<file path="config.mk">
export PLATFORM = ihp-sg13g2
export DESIGN_NAME = data_mem_bridge
export DESIGN_NICKNAME = d
export VERILOG_FILES = /design/src/rtl/data_mem_bridge.sv
export SDC_FILE = /design/constraint.sdc
export NUM_CORES = 1
export LEC_CHECK = 0
export ABC_AREA = 1
export BUFFER_PORTS_ARGS = -buffer_cell sg13g2_buf_2
export CORE_ASPECT_RATIO = 0.8
export CORE_MARGIN = 17
export CORE_UTILIZATION = 48
export DETAILED_ROUTE_END_ITERATION = 8
export PLACE_DENSITY = 0.78
export SETUP_SLACK_MARGIN = 0.5
export SYNTH_ARGS = -nofsm -noshare
export SYNTH_HDL_FRONTEND = slang
export SYNTH_SLANG_ARGS = --single-unit
export TNS_END_PERCENT = 100
</file>
<file path="constraint.sdc">
create_clock -name clock -period 1.1 [get_ports clock]
set_input_delay 0.165 -clock clock [delete_from_list [all_inputs] [get_ports clock]]
set_output_delay 0.165 -clock clock [all_outputs]
set_load 0.02 [all_outputs]
</file>
<file path="src/rtl/data_mem_bridge.sv">
// MEM-stage load/store to word-aligned req/gnt/rvalid bus bridge with lane steering and load formatting.
// Latency: 1 cycle misaligned, 3+ cycles aligned (busy stalls the pipeline); waits on bus_gnt, aborts WAIT after TIMEOUT_CYCLES.
module data_mem_bridge #(
  parameter int unsigned TIMEOUT_CYCLES = 255
) (
  input  logic        clock,
  input  logic        reset,
  input  logic [31:0] address,
  input  logic [31:0] write_data,
  input  logic        read_enable,
  input  logic        write_enable,
  input  logic [2:0]  format,
  output logic [31:0] read_data,
  output logic        busy,
  output logic        misaligned,
  output logic        bus_error,
  output logic        bus_req,
  output logic [31:0] bus_addr,
  output logic        bus_we,
  output logic [3:0]  bus_be,
  output logic [31:0] bus_wdata,
  input  logic        bus_gnt,
  input  logic        bus_rvalid,
  input  logic [31:0] bus_rdata
);

  typedef enum logic [1:0] {ST_IDLE, ST_REQ, ST_WAIT, ST_DONE} state_t;

  localparam logic [15:0] CNT_LAST = 16'(TIMEOUT_CYCLES - 1);

  state_t      state_q, state_d;
  logic [15:0] cnt_q, cnt_d;
  logic [31:0] addr_q, addr_d;
  logic        we_q, we_d;
  logic [3:0]  be_q, be_d;
  logic [31:0] wdata_q, wdata_d;
  logic [31:0] rdata_q, rdata_d;
  logic        mis_q, mis_d;
  logic        err_q, err_d;
  logic [2:0]  fmt_q, fmt_d;
  logic [1:0]  off_q, off_d;

  logic        access;
  logic        is_byte, is_half, mis_in;
  logic [3:0]  be_in;
  logic [31:0] wdata_in;
  logic [7:0]  ld_byte;
  logic [15:0] ld_half;
  logic [31:0] ld_fmt;

  // Request decode straight from the MEM-stage inputs; 011/110/111 fall into the word case.
  always_comb begin
    access  = read_enable | write_enable;
    is_byte = (format[1:0] == 2'b00);
    is_half = (format[1:0] == 2'b01);
    mis_in  = (is_half & address[0]) | (~is_byte & ~is_half & (address[1:0] != 2'b00));
    if (is_byte) begin
      be_in    = 4'b0001 << address[1:0];
      wdata_in = {4{write_data[7:0]}};
    end else if (is_half) begin
      be_in    = address[1] ? 4'b1100 : 4'b0011;
      wdata_in = {2{write_data[15:0]}};
    end else begin
      be_in    = 4'b1111;
      wdata_in = write_data;
    end
  end

  // Load lane extraction uses the offset/format captured at request time.
  always_comb begin
    case (off_q)
      2'd0:    ld_byte = bus_rdata[7:0];
      2'd1:    ld_byte = bus_rdata[15:8];
      2'd2:    ld_byte = bus_rdata[23:16];
      default: ld_byte = bus_rdata[31:24];
    endcase
    ld_half = off_q[1] ? bus_rdata[31:16] : bus_rdata[15:0];
    case (fmt_q[1:0])
      2'b00:   ld_fmt = {{24{~fmt_q[2] & ld_byte[7]}}, ld_byte};
      2'b01:   ld_fmt = {{16{~fmt_q[2] & ld_half[15]}}, ld_half};
      default: ld_fmt = bus_rdata;
    endcase
  end

  always_ff @(posedge clock) begin
    if (!reset) begin
      state_q <= ST_IDLE;
      cnt_q   <= '0;
      addr_q  <= '0;
      we_q    <= 1'b0;
      be_q    <= '0;
      wdata_q <= '0;
      rdata_q <= '0;
      mis_q   <= 1'b0;
      err_q   <= 1'b0;
      fmt_q   <= '0;
      off_q   <= '0;
    end else begin
      state_q <= state_d;
      cnt_q   <= cnt_d;
      addr_q  <= addr_d;
      we_q    <= we_d;
      be_q    <= be_d;
      wdata_q <= wdata_d;
      rdata_q <= rdata_d;
      mis_q   <= mis_d;
      err_q   <= err_d;
      fmt_q   <= fmt_d;
      off_q   <= off_d;
    end
  end

  always_comb begin
    state_d = state_q;
    case (state_q)
      ST_IDLE: if (access) state_d = mis_in ? ST_DONE : ST_REQ;
      ST_REQ:  if (bus_gnt) state_d = ST_WAIT;
      ST_WAIT: if (bus_rvalid || (cnt_q == CNT_LAST)) state_d = ST_DONE;
      default: state_d = ST_IDLE;
    endcase
  end

  always_comb begin
    busy    = 1'b0;
    bus_req = 1'b0;
    cnt_d   = cnt_q;
    addr_d  = addr_q;
    we_d    = we_q;
    be_d    = be_q;
    wdata_d = wdata_q;
    rdata_d = rdata_q;
    mis_d   = mis_q;
    err_d   = err_q;
    fmt_d   = fmt_q;
    off_d   = off_q;
    case (state_q)
      ST_IDLE: begin
        busy = access;
        if (access) begin
          if (mis_in) begin
            mis_d   = 1'b1;
            rdata_d = '0;
          end else begin
            addr_d  = {address[31:2], 2'b00};
            we_d    = write_enable;
            be_d    = be_in;
            wdata_d = wdata_in;
            fmt_d   = format;
            off_d   = address[1:0];
          end
        end
      end
      ST_REQ: begin
        busy    = 1'b1;
        bus_req = 1'b1;
        if (bus_gnt) cnt_d = '0;
      end
      ST_WAIT: begin
        busy = 1'b1;
        // rvalid doubles as the write ack, so stores capture zero.
        if (bus_rvalid) begin
          rdata_d = we_q ? 32'd0 : ld_fmt;
        end else if (cnt_q == CNT_LAST) begin
          err_d   = 1'b1;
          rdata_d = '0;
        end else begin
          cnt_d = cnt_q + 16'd1;
        end
      end
      default: begin
        mis_d = 1'b0;
        err_d = 1'b0;
      end
    endcase
  end

  assign read_data  = rdata_q;
  assign misaligned = mis_q;
  assign bus_error  = err_q;
  assign bus_addr   = addr_q;
  assign bus_we     = we_q;
  assign bus_be     = be_q;
  assign bus_wdata  = wdata_q;

endmodule

</file>
==> results of run 1 <==
[per-stage QoR]
step                hold slack [ns]  std cells  instance area [sq um]  worst slack (ns)  utilization (%)
global placement             0.2737       1200                  15440          -0.05534            67.92
floorplan                    0.2746        882                  13030          -0.05757                -
detailed placement           0.2720       1201                  15450           -0.2151            67.95
CTS                        0.001360       1393                  21140          -0.08695            92.98
[cell families after synthesis]
group | after synthesis
other | 2
buffers and inverters | 138
and+or+nand+nor | 228
muxes | 1
DFF | 124
AOI/OAI and AO/OA | 265
[what timing repair did]
action,CTS
resized for setup,358
hold buffers,11
setup buffers,125
pin swaps,34
hold endpoints to repair,11
setup endpoints to repair,227
==> flow_results.org, run 1 <==
** Outcome
- Result of the run :: stopped before the end
- Halt point of the flow :: global routing
- The tool reported: "[ERROR DPL-0033] detailed placement checks failed during check placement".

** Logic synthesis
- A synthesized cell averages 15.06 sq um.
- Area contributors post-synth :: sg13g2_dfrbpq_1 53%, sg13g2_a21oi_1 10%, sg13g2_nand2_1 7.8%
- Synthesized-area fraction occupied by xor and xnor cells :: 0%
- Library cells used by synthesis :: 28
- Summing the areas of all compound-gate instances in the mapped netlist gives 22.13% of the synthesized area.
- After synthesis, the most frequently instantiated cells are 129 x sg13g2_a21oi_1, 124 x sg13g2_dfrbpq_1, 123 x sg13g2_nand2_1, 96 x sg13g2_o21ai_1, 91 x sg13g2_inv_1.
- Area of the mapped netlist :: 11,420 sq um
- Most used flip-flop cell after synthesis :: sg13g2_dfrbpq_1
- Number of warning messages in the yosys log :: 1
- Sequential element share of the synthesized area :: 53.21%
- After Yosys synthesis, and, or, nand and nor cells account for 15.64% of the synthesized area.
- In the post-synthesis netlist, the cell with the most instances is sg13g2_a21oi_1.
- Fraction of synthesized cell area taken by the top area cell type :: 53.21%
- Cell taking the most area after synthesis :: sg13g2_dfrbpq_1
- In this run, synthesis produced a sequential element count of 124.
- Of the post-synthesis cell area, the part taken by muxes is 0.1589%.
- Synthesis handed over a netlist of 758 instances.
- Main combinational cell family by area after synthesis :: compound AO/OA/AOI/OAI gates

** Placement
- After legalization and detailed placement, the total HPWL measured 22.94 mm.
- Count of buffers from port buffering :: 207
- Routability-driven placement finished with a final weighted congestion of 0.5673.

** Floorplanning
- Site row count :: 35
- Total I/O pin count :: 210
- Die height :: 172.0 microns
- In this run the horizontal extent of the chip is 206.4 microns.
- The initial utilization of the core area, before any placement, comes to 50.22%.

** STA
- After the last repair the worst path ends at a register data pin.
- Once global-route timing repair stopped, the endpoint with the least setup slack was cnt_q[15]$_SDFFE_PN0P_/D.

** Clock network
- Clock tree synthesis found a total of 124 sinks.
- The clock passes through at most 3 buffers.
- The H-tree generated during clock tree synthesis spans 5 levels.
- Clock root buffer :: sg13g2_buf_8
- CTS buffer count :: 49

** Global route
- Antenna violations before repair :: 0
- Entering global routing, the biggest net connects 17 pins.
==> run 2, diff against run 1 <==
--- a/config.mk
+++ b/config.mk
@@ -7,12 +7,10 @@
 export LEC_CHECK = 0
 export ABC_AREA = 1
 export BUFFER_PORTS_ARGS = -buffer_cell sg13g2_buf_2
-export CORE_ASPECT_RATIO = 0.8
 export CORE_MARGIN = 17
-export CORE_UTILIZATION = 48
+export CORE_UTILIZATION = 38
 export DETAILED_ROUTE_END_ITERATION = 8
-export PLACE_DENSITY = 0.78
-export SETUP_SLACK_MARGIN = 0.5
+export PLACE_DENSITY_LB_ADDON = 0.15
 export SYNTH_ARGS = -nofsm -noshare
 export SYNTH_HDL_FRONTEND = slang
 export SYNTH_SLANG_ARGS = --single-unit
==> constraint.sdc (replaced) <==
create_clock -name clock -period 1.43 [get_ports clock]
set_input_delay 0.2145 -clock clock [delete_from_list [all_inputs] [get_ports clock]]
set_output_delay 0.2145 -clock clock [all_outputs]
set_load 0.02 [all_outputs]
==> flow_results.org, run 2 <==
** Outcome
- The run finished, with violations left.
- The checks that failed: max-fanout violations.

** Route
- Total length of routed wires :: 28.29 mm
- Post-DR vias/cell :: 5.055
- Count of vias placed by the detailed router :: 6,031
- In this run the remaining antenna-violating nets after routing total 0.
- DR DRC count :: 0
- Dividing the detail-routed wire length by the instance count gives 23.72 microns.
- The first detailed-routing pass ran for 4 iterations.
- Initial detailed-routing violation count :: 247

** STA
- Setup Total Neg Slack :: 0 ns
- Time the final worst path needs with I/O delays and setup :: 1.325 ns
- Setup violations remaining at the end of the flow were counted as 0.
- Measured against its own limit, the worst slew margin works out to 86.75%.
- The final hold violation count is 0.
- Max-fanout violation count :: 1
- Peak clock frequency supported by timing :: 754.6 MHz
- The final critical path takes up 92.68% of the cycle.
- Clock Skews :: 0.006745 ns
- Final Max Tran Viols :: 0
- For the pin with the worst max-slew slack, the measured transition is 0.3322 ns.

** Placement
- The HPWL after detailed placement is 22.92 mm (-0.12%).
- The final weighted congestion in routability-driven placement was 0.5848 (+3.1%).
- The number of buffers inserted by port buffering was 207 (unchanged).

** Logic synthesis
- Count leader, synth :: sg13g2_a21oi_1
- Area contributors post-synth :: sg13g2_dfrbpq_1 53%, sg13g2_a21oi_1 10%, sg13g2_nand2_1 7.8%
- The number of warnings issued by yosys came to 1 (unchanged).
- Number of register bits inferred by synthesis :: 124 (unchanged)
- The commonest cells after synthesis are 129 x sg13g2_a21oi_1, 124 x sg13g2_dfrbpq_1, 123 x sg13g2_nand2_1, 96 x sg13g2_o21ai_1, 91 x sg13g2_inv_1.
- Area of the mapped netlist :: 11,420 sq um (unchanged)
- The portion of the post-synthesis area used by sequential elements was 53.21% (unchanged).
- Library cells used by synthesis :: 28 (unchanged)
- The average footprint of a synthesized cell is 15.06 sq um (unchanged).
- Summed over all instances, the cell type with the most area after synthesis is sg13g2_dfrbpq_1.
- Most used flip-flop cell after synthesis :: sg13g2_dfrbpq_1
- Post-synthesis instance total :: 758 (unchanged)
- The portion of synthesized cell area occupied by the leading cell type is 53.21% (unchanged).

** Setup path
- CP Capture Type :: flip-flop
- STA classifies the critical path startpoint as a flip-flop.
- Data required, critical path :: 1.67 ns
- Path type of the worst setup path :: reg -> reg
- Data on the critical path arrives at its endpoint at 1.56 ns.
- In this run the worst path has a maximum fanout of 8.

** Pwr
- Summed over all cells, the static leakage comes to 916.6 nW.
- Net switching is 20.41% of the power.
- Cell area power density :: 696.2 nW/um^2
- Internal power contribution :: 8.906 mW
- Total power for the finished layout comes to 11.19 mW.
- Net switching power of the design :: 2.284 mW
- Of the total power, combinational logic draws 12.1%.
- Sequential Power Share :: 46.3%
- The worst-case IR drop observed on VDD is 8668 uV.
- Clk network pwr share :: 41.5%

** Global route
- Summed over all layers, the global routing overflow is 0.
- Entering global routing, the biggest net connects 17 pins.
- Number of global-route vias before repair :: 6,414
- The initial antenna violation count was 0.
- Overall routing resource usage :: 8.762%
- First-pass GRT wire length :: 42.64 mm

** Clock network
- Worst-skew pair later-pin latency :: 0.37 ns
- Number of clock sinks seen by CTS :: 124 (unchanged)
- The post-cts hold buffer count came to 0 (-11).
- After clock tree synthesis, the clock-pin slew on the worst setup and hold paths is 0.02 ns.
- CTS buffer count :: 49 (unchanged)
- TritonCTS built the clock tree.
- The depth of the CTS H-tree is 5 (unchanged).
- Buffers from clock root to sink, at most :: 3 (unchanged)
- Clock root buffer :: sg13g2_buf_8

** Cells and area
- Utilization after layout :: 54.69%
- Leading cell types in the layout, fill and taps excluded :: 218 x sg13g2_buf_2, 129 x sg13g2_a21oi_1, 124 x sg13g2_dfrbpq_1, 124 x sg13g2_tiehi, 120 x sg13g2_nand2_1
- Leaving out fill and tap cells, the most frequent cell in the layout is sg13g2_buf_2.
- Ratio of cells with drive above 1 in the final layout :: 25.57%
- In the final design database the tool counted 1,296 nets.
- Antenna diode count :: 0
- Relative to the synthesized area, the layout overhead comes to 40.78%.

** Worst hold path
- Hold crit path type :: in -> reg

** Floorplanning
- Core Region :: 29,390 sq um
- Starting density of the core :: 38.85% (-11 points)
- Total I/O pin count :: 210 (unchanged)
- Die height :: 207.3 microns (+21%)
- The horizontal die dimension was 207.3 microns (+0.44%).
- During tapcell insertion the tool placed 0 well taps.
- The die covers 42,990 sq um.
- The floorplan row count is 45 (+29%).

** Run
- The tool flagged a number of max-cap violations equal to 0.
[run 2: cell counts after synthesis]
No cell type changed its count.
[run 2: per-stage QoR]
stage                     instances  instance area, sq um  hold WS [ns]  setup slack (ns)
after global placement         1130                 14430        0.2744           0.08837
after floorplan                 882                 12320        0.2747            0.2430
final                          1193                 16070       0.05156            0.1047
after global routing           1193                 16070       0.02647          -0.02591
after detailed placement       1131                 14440        0.2788          -0.06796
after CTS                      1184                 15970       0.02222           0.04315
[run 2: critical path, stage by stage, from the launching register on]
cell and delay (ns):
sg13g2_dfrbpq_1 0.18, sg13g2_nor2_2 0.11, sg13g2_inv_4 0.07, sg13g2_nor2_2 0.07
sg13g2_inv_1 0.04, sg13g2_o21ai_1 0.14, sg13g2_nand2_2 0.07, sg13g2_o21ai_1 0.10
sg13g2_buf_1 0.23, sg13g2_o21ai_1 0.12, sg13g2_a21oi_2 0.07
[run 2: kinds of logic (layout without fill, tap and decap cells)]
kind of cell | count (synthesis) | in the layout | synth area share (%)
AOI/OAI and AO/OA | 265 | 265 | 22.13
buffers and inverters | 138 | 449 | 8.741
DFF | 124 | 124 | 53.21
muxes | 1 | 1 | 0.1589
other | 2 | 126 | 0.1271
and+or+nand+nor | 228 | 228 | 15.64
[run 2: worst paths after layout]
| check | cells past startpoint | to | from | slack [ns] |
|---|---|---|---|---|
| max | 10 | read_data[26] | fmt_q[0] | 0.10 |
| min | 3 | bus_we | write_enable | 0.05 |
| max reg2reg | 10 | read_data[26] | fmt_q[0] | 0.10 |
| min reg2reg | 2 | bus_addr[9] | bus_addr[9] | 0.28 |
[run 2: routing by layer]
layer,wire [microns],part of all wire (%),vias to the layer above,GRT usage [%]
Metal2,15050,53,2624,20.95
Metal3,12780,45,68,14.55
Metal4,467,1.7,0,0.2164
Metal5,0,0,-,0
Metal1,-,-,3339,-
[run 2: area by class of cell]
| class | instances | area, sq um |
|---|---|---|
| Sequential cell | 124 | 6075 |
| Multi-Input combinational cell | 494 | 4356 |
| Timing Repair Buffer | 302 | 2678 |
| Tie cell | 126 | 914.5 |
| Fill cell | 1733 | 13320 |
| Inverter | 94 | 524.4 |
| Clock buffer | 49 | 1504 |
| Clock inverter | 4 | 21.77 |
[run 2: power groups by stage]
stage               Sequential (mW)  Combinational (mW)  Clock, mW
finish                         5.19                1.36       4.65
CTS                            5.19                1.35       4.69
floorplan                      5.34               0.683          0
detailed placement             5.22                1.34          0
global placement               5.22                1.33          0
global route                   5.21                1.50       4.87
[run 2: timing repair]
action                     CTS  global route
setup buffers                0             9
setup endpoints to repair    1            39
pin swaps                    0             5
gates resized for setup      1            11
(Power assumes the default switching activity.)
==> run 3, diff against run 2 <==
--- a/config.mk
+++ b/config.mk
@@ -7,7 +7,6 @@
 export LEC_CHECK = 0
 export ABC_AREA = 1
 export BUFFER_PORTS_ARGS = -buffer_cell sg13g2_buf_2
-export CORE_MARGIN = 17
 export CORE_UTILIZATION = 38
 export DETAILED_ROUTE_END_ITERATION = 8
 export PLACE_DENSITY_LB_ADDON = 0.15
==> flow_results.org, run 3 (same netlist as run 2, synthesis figures left out) <==
** Outcome
- The run finished, with violations left.
- The final reports fail on max-fanout violations.

** Pwr
- The static leakage is 917.4 nW (about the same).
- The peak ir drop on the vdd network was 22,430 uV (+160%).
- The power density normalized to cell area came to 701.4 nW/um^2 (+0.74%).

** Floorplanning
- Total I/O pin count :: 210 (unchanged)
- Starting density of the core :: 38.85% (unchanged)
- Core Region :: 29,390 sq um (unchanged)
- The horizontal die dimension is 208.3 microns (+0.48%).
- The number of well taps was 0 (unchanged).
- The floorplan row count came to 45 (unchanged).
- Die area :: 43,410 sq um (+0.97%)
- Die height :: 208.3 microns (+0.48%)

** STA
- The maximum clock rate was 765.7 MHz (+1.5%).
- The final sum of negative setup slack is 0 ns (unchanged).
- Max-fanout violation count :: 1 (unchanged)
- Final Max Tran Viols :: 0 (unchanged)
- Worst slack on hold paths :: 0.03034 ns (-0.02122 ns)
- Final Setup Violations :: 0 (unchanged)
- The time the final worst path needs with I/O delays and setup was 1.306 ns (-0.01929 ns).
- The worst max-slew margin expressed relative to the limit was 86.29% (-0.46 points).
- Worst slew pin tran :: 0.3438 ns (+0.01157 ns)
- Crit share post-route :: 91.33% (-1.3 points)
- Setup repair after global routing left no endpoint under its margin.
- Clock Skews :: 0.005702 ns (-0.001042 ns)
- The final hold violation count came to 0 (unchanged).

** Clock network
- Clock Pin Slew Worst Setup and Hold Paths :: 0.02 ns (about the same)
- H-Tree Level Count :: 5 (unchanged)
- TritonCTS clock tree :: built
- Clock root buffer :: sg13g2_buf_8
- The total number of clock tree sinks was 124 (unchanged).
- CTS buffer count :: 49 (unchanged)
- Worst-skew pair later-pin latency :: 0.37 ns (about the same)
- The post-cts hold buffer count was 0 (unchanged).
- The buffer levels on the longest clock path was 3 (unchanged).

** Worst hold path
- Hold crit path type :: in -> reg
- Critical hold path startpoint :: write_enable

** Global route
- The largest net degree at the start of global routing was 17 (unchanged).
- The first-pass GRT wire length was 43.57 mm (+2.2%).
- The via count of the first global-routing pass was 6,542 (+2.0%).
- Overall routing resource usage :: 8.919% (+0.16 points)
- Total grt overflow :: 0 (unchanged)
- The initial antenna violation count is 0 (unchanged).

** Route
- Post-DR vias/cell :: 5.188 (+2.6%)
- The detailed-route wire length was 28.79 mm (+1.7%).
- The DRC violations left is 0 (unchanged).
- The count of routing violations after the opening detailed-route iteration was 313 (+27%).
- The per-cell routed wire length came to 24.39 microns (+2.9%).
- Drt pass-1 iters :: 4 (unchanged)
- Count of vias placed by the detailed router :: 6,122 (+1.5%)
- Remaining number of nets flagged by the antenna check after routing :: 0 (unchanged)

** Cells and area
- Most common library cell in the layout ignoring fill and taps :: sg13g2_buf_2
- Number of nets in the finished design :: 1,283 (-1.0%)
- The number of inserted diodes is 0 (unchanged).
- Leading cell types in the layout, fill and taps excluded :: 219 x sg13g2_buf_2, 128 x sg13g2_a21oi_1, 124 x sg13g2_tiehi
- Compared with the post-synthesis result, the final layout area differs by 39.95%.
- Ratio of cells with drive above 1 in the final layout :: 26.27% (+0.71 points)

** Setup path
- Path type of the worst setup path :: reg -> out
- CP startpoint :: state_q[1]
- In this run the critical register-to-register path is launched from state_q[1].
- STA classifies the critical path endpoint as an output pin.
- Worst path arrival time :: 1.09 ns (-0.47 ns)
- STA classifies the critical path startpoint as a flip-flop.
- The data required time at the worst endpoint was 1.22 ns (-0.45 ns).
- The maximum fanout along the worst path was 6 (-2).

** Run
- Max-cap violations :: 0 (unchanged)

** Placement
- The final weighted congestion in routability-driven placement came to 0.5748 (-1.7%).
- Count of buffers from port buffering :: 207 (unchanged)
- Detail Placement HPWL :: 23.20 mm (+1.2%)
==> run 3: metrics by stage <==
stage          setup WS, ns  util [%]  cell area [sq um]  cells  total power, mW
6_report             0.1240     54.36              15980   1180            11.21
5_1_grt          0.00006739     54.36              15980   1180            11.62
4_1_cts             0.05783     54.11              15910   1178            11.25
3_5_place_dp        0.08278     48.92              14380   1125            6.557
3_3_place_gp         0.1251     48.92              14380   1125            6.542
2_1_floorplan        0.2430         -              12320    882            6.022
==> run 3: worst max-delay path: stages (launching register included) <==
cell and delay [ns]:
sg13g2_dfrbpq_1 0.22, sg13g2_nor2_1 0.12, sg13g2_nor2b_1 0.21, sg13g2_nor2b_1 0.06
sg13g2_buf_2 0.11
==> run 3: final cells by class <==
class / count / area (sq um)
fillers: 1767 / 13410
flip-flops and latches: 124 / 6080
multi-input cells: 494 / 4355
repair buffers: 289 / 2584
clock buffers: 49 / 1504
tie cells: 126 / 914.5
inverters: 94 / 520.7
clock inverters: 4 / 21.77
==> run 3: worst paths after layout <==
kind | endpoint | slack, ns | cells past startpoint
worst min register to register | bus_wdata[7] | 0.28 | 2
worst min-delay path | bus_we | 0.03 | 3
worst max register to register | read_data[24] | 0.14 | 7
worst max-delay path | busy | 0.12 | 4
==> run 3: what timing repair did <==
action | in CTS | in global routing
resized for setup | 0 | 18
setup endpoints to repair | 0 | 36
setup buffers | 0 | 2
==> run 3: layer usage <==
metal	routed length, microns	GRT usage (%)	share of wire, %
Metal3	12960	14.55	45
Metal2	15050	21.71	52
Metal4	766	0.1230	2.7
Metal5	0	0	0
==> run 3: power by group <==
group          total, mW  internal (mW)  switching [mW]
clock network       4.66           3.32            1.34
registers           5.18           5.08           0.104
logic               1.36          0.508           0.856
total               11.2           8.91            2.30
==> run 4, diff against run 3 <==
--- a/config.mk
+++ b/config.mk
@@ -7,6 +7,7 @@
 export LEC_CHECK = 0
 export ABC_AREA = 1
 export BUFFER_PORTS_ARGS = -buffer_cell sg13g2_buf_2
+export CORE_MARGIN = 25
 export CORE_UTILIZATION = 38
 export DETAILED_ROUTE_END_ITERATION = 8
 export PLACE_DENSITY_LB_ADDON = 0.15
==> flow_results.org, run 4 (same netlist as run 2, synthesis figures left out) <==
** Route
- The remaining antenna violation count is 0 (unchanged).
- The total iterations of the first detailed-routing run was 4 (unchanged).
- Total length of routed wires :: 29.80 mm (+3.5%)
- Count of vias placed by the detailed router :: 6,112 (-0.16%)
- The count of routing violations after the opening detailed-route iteration was 268 (-14%).
- DR DRC count :: 0 (unchanged)
- Mean routed wirelength per cell :: 25.25 microns (+3.5%)
- Post-DR vias/cell :: 5.180 (-0.16%)

** Floorplanning
- Total I/O pin count :: 210 (unchanged)
- The core outline area came to 29,390 sq um (unchanged).
- The initial core utilization came to 38.85% (unchanged).
- The chip height was 223.3 microns (+7.2%).
- The floorplan row count came to 45 (unchanged).
- The horizontal die dimension came to 223.3 microns (+7.2%).
- Die area :: 49,880 sq um (+15%)
- The number of well taps came to 0 (unchanged).

** Setup path
- The data required time at the worst endpoint is 1.67 ns (+0.45 ns).
- The signal on the critical path passes through nor2_2 -> inv_4 -> nor2_2 -> inv_1 -> o21ai_1 -> nand2_2 -> o21ai_1 -> buf_1 -> o21ai_1 -> a21oi_2.
- The maximum fanout along the worst path came to 8 (+2).
- The arrival time at the worst endpoint came to 1.55 ns (+0.46 ns).
- The endpoint identified for the worst register-to-register timing path is read_data[24].
- Worst R2R Start :: fmt_q[1]
- The most numerous cell type found on the critical path is sg13g2_o21ai_1.
- Among all stages on the critical path, the largest delay is contributed by sg13g2_dfrbpq_1.
- The worst reg2reg path depth is 10 (+3).
- Launching element type of the critical path :: flip-flop
- The setup slack on the worst flop-to-flop path was 0.12 ns (-0.02 ns).
- CP max stage delay :: 0.20 ns (-0.02 ns)
- CP Capture Type :: flip-flop
- The critical path is of the reg -> reg type.

** Global route
- Overall routing resource usage :: 7.786% (-1.1 points)
- Maximum number of pins on one net before global-route repair :: 17 (unchanged)
- The via count of the first global-routing pass was 6,274 (-4.1%).
- The total grt overflow is 0 (unchanged).
- Antenna violations before repair :: 0 (unchanged)
- The first-pass GRT wire length is 44.00 mm (+0.99%).

** Pwr
- Final Power :: 11.16 mW (-0.45%)
- The peak ir drop on the vdd network is 13,210 uV (-41%).
- The static leakage came to 929.5 nW (+1.3%).
- Cell area power density :: 701.7 nW/um^2 (about the same)

** Placement
- Weighted congestion reported at the end of routability-driven placement :: 0.5684 (-1.1%)
- Count of buffers from port buffering :: 207 (unchanged)
- The HPWL after detailed placement was 24.32 mm (+4.8%).

** STA
- Time the final worst path needs with I/O delays and setup :: 1.315 ns (+0.008980 ns)
- Tightest slew margin relative to the limit :: 84.24% (-2.0 points)
- Clock Skews :: 0.005693 ns (-0.000009440 ns)
- Count of final hold-check violations :: 0 (unchanged)
- The transition time at the pin with the least slew margin is 0.3952 ns (+0.05139 ns).
- Final Setup Violations :: 0 (unchanged)
- Max-fanout violation count :: 1 (unchanged)
- Crit share post-route :: 91.96% (+0.63 points)
- Setup Total Neg Slack :: 0 ns (unchanged)
- Final Max Tran Viols :: 0 (unchanged)
- The maximum clock rate was 760.5 MHz (-0.68%).

** Outcome
- Violated checks :: max-fanout violations
- Result of the run :: finished with violations

** Clock network
- TritonCTS clock tree :: built
- Clock Pin Slew Worst Setup and Hold Paths :: 0.02 ns (about the same)
- CTS buffer count :: 49 (unchanged)
- The depth of the CTS H-tree came to 5 (unchanged).
- Clock root buffer :: sg13g2_buf_8
- Number of clock sinks seen by CTS :: 124 (unchanged)
- Worst-skew pair later-pin latency :: 0.37 ns (about the same)
- Buffers from clock root to sink, at most :: 3 (unchanged)

** Worst hold path
- The min-delay analysis places its worst path in the category in -> reg.
- End of the worst hold path :: bus_we
- Cell depth of the worst min-delay path :: 3 (unchanged)
- The worst hold path begins at write_enable.

** Cells and area
- Number of nets in the finished design :: 1,283 (unchanged)
- The share of post-route cells with drive strength above 1 was 24.92% (-1.4 points).
- Antenna diode count :: 0 (unchanged)
- From synthesis to final layout, the design area changed by 39.25%.
- Leading cell types in the layout, fill and taps excluded :: 218 x sg13g2_buf_2, 128 x sg13g2_a21oi_1, 124 x sg13g2_dfrbpq_1, 124 x sg13g2_tiehi, 123 x sg13g2_nand2_1
- Most common library cell in the layout ignoring fill and taps :: sg13g2_buf_2

** Run
- Max-cap violations :: 0 (unchanged)
[run 4: critical path, delay by kind of cell (launching register included)]
| family | cells | cell delay, ns |
|---|---|---|
| AND/OR/NAND/NOR | 3 | 0.24 |
| flip-flops | 1 | 0.20 |
| buffers and inverters | 3 | 0.31 |
| AO/OA/AOI/OAI | 4 | 0.42 |
[run 4: through the flow]
step	hold WS [ns]	worst slack, ns	instances	util [%]	cell area, sq um
floorplan	0.2747	0.2430	882	-	12320
global placement	0.2743	0.06833	1123	48.75	14330
detailed placement	0.2775	0.06301	1123	48.75	14330
CTS	0.01566	0.06785	1176	53.94	15850
global route	0.006243	-0.002287	1180	54.09	15900
finish	0.03269	0.1150	1180	54.09	15900
[run 4: final cells by class]
type | count | area, sq um
sequential | 124 | 6075
tie | 126 | 914.5
inverter | 94 | 520.7
multi-input combinational | 494 | 4340
fill | 1749 | 13490
timing repair buffer | 289 | 2524
clock buffer | 49 | 1504
clock inverter | 4 | 21.77
[run 4: worst max path at each step]
stage,end,startpoint
final,read_data[24],fmt_q[1]
after global routing,cnt_q[15],cnt_q[3]
after CTS,read_data[24],cnt_q[6]
after detailed placement,bus_wdata[0],format[1]
after global placement,bus_wdata[2],format[1]
after floorplan,cnt_q[2],state_q[0]
[run 4: power by group]
part / internal [mW] / switching [mW]
sequential: 5.08 / 0.102
clock: 3.32 / 1.32
combinational: 0.479 / 0.857
total: 8.88 / 2.28
[run 4: per-layer routing]
layer | routed length (microns) | global-route usage (%) | up-vias | part of all wire [%]
Metal5 | 6 | 0 | - | 0.020
Metal4 | 615 | 0 | 3 | 2.1
Metal3 | 13870 | 13.24 | 92 | 47
Metal2 | 15300 | 18.40 | 2696 | 51
Metal1 | - | - | 3321 | -
[run 4: repair_timing]
action	in CTS	in global routing
setup endpoints to repair	0	23
resized for setup	0	6
hold buffers	0	0
setup buffers	0	4
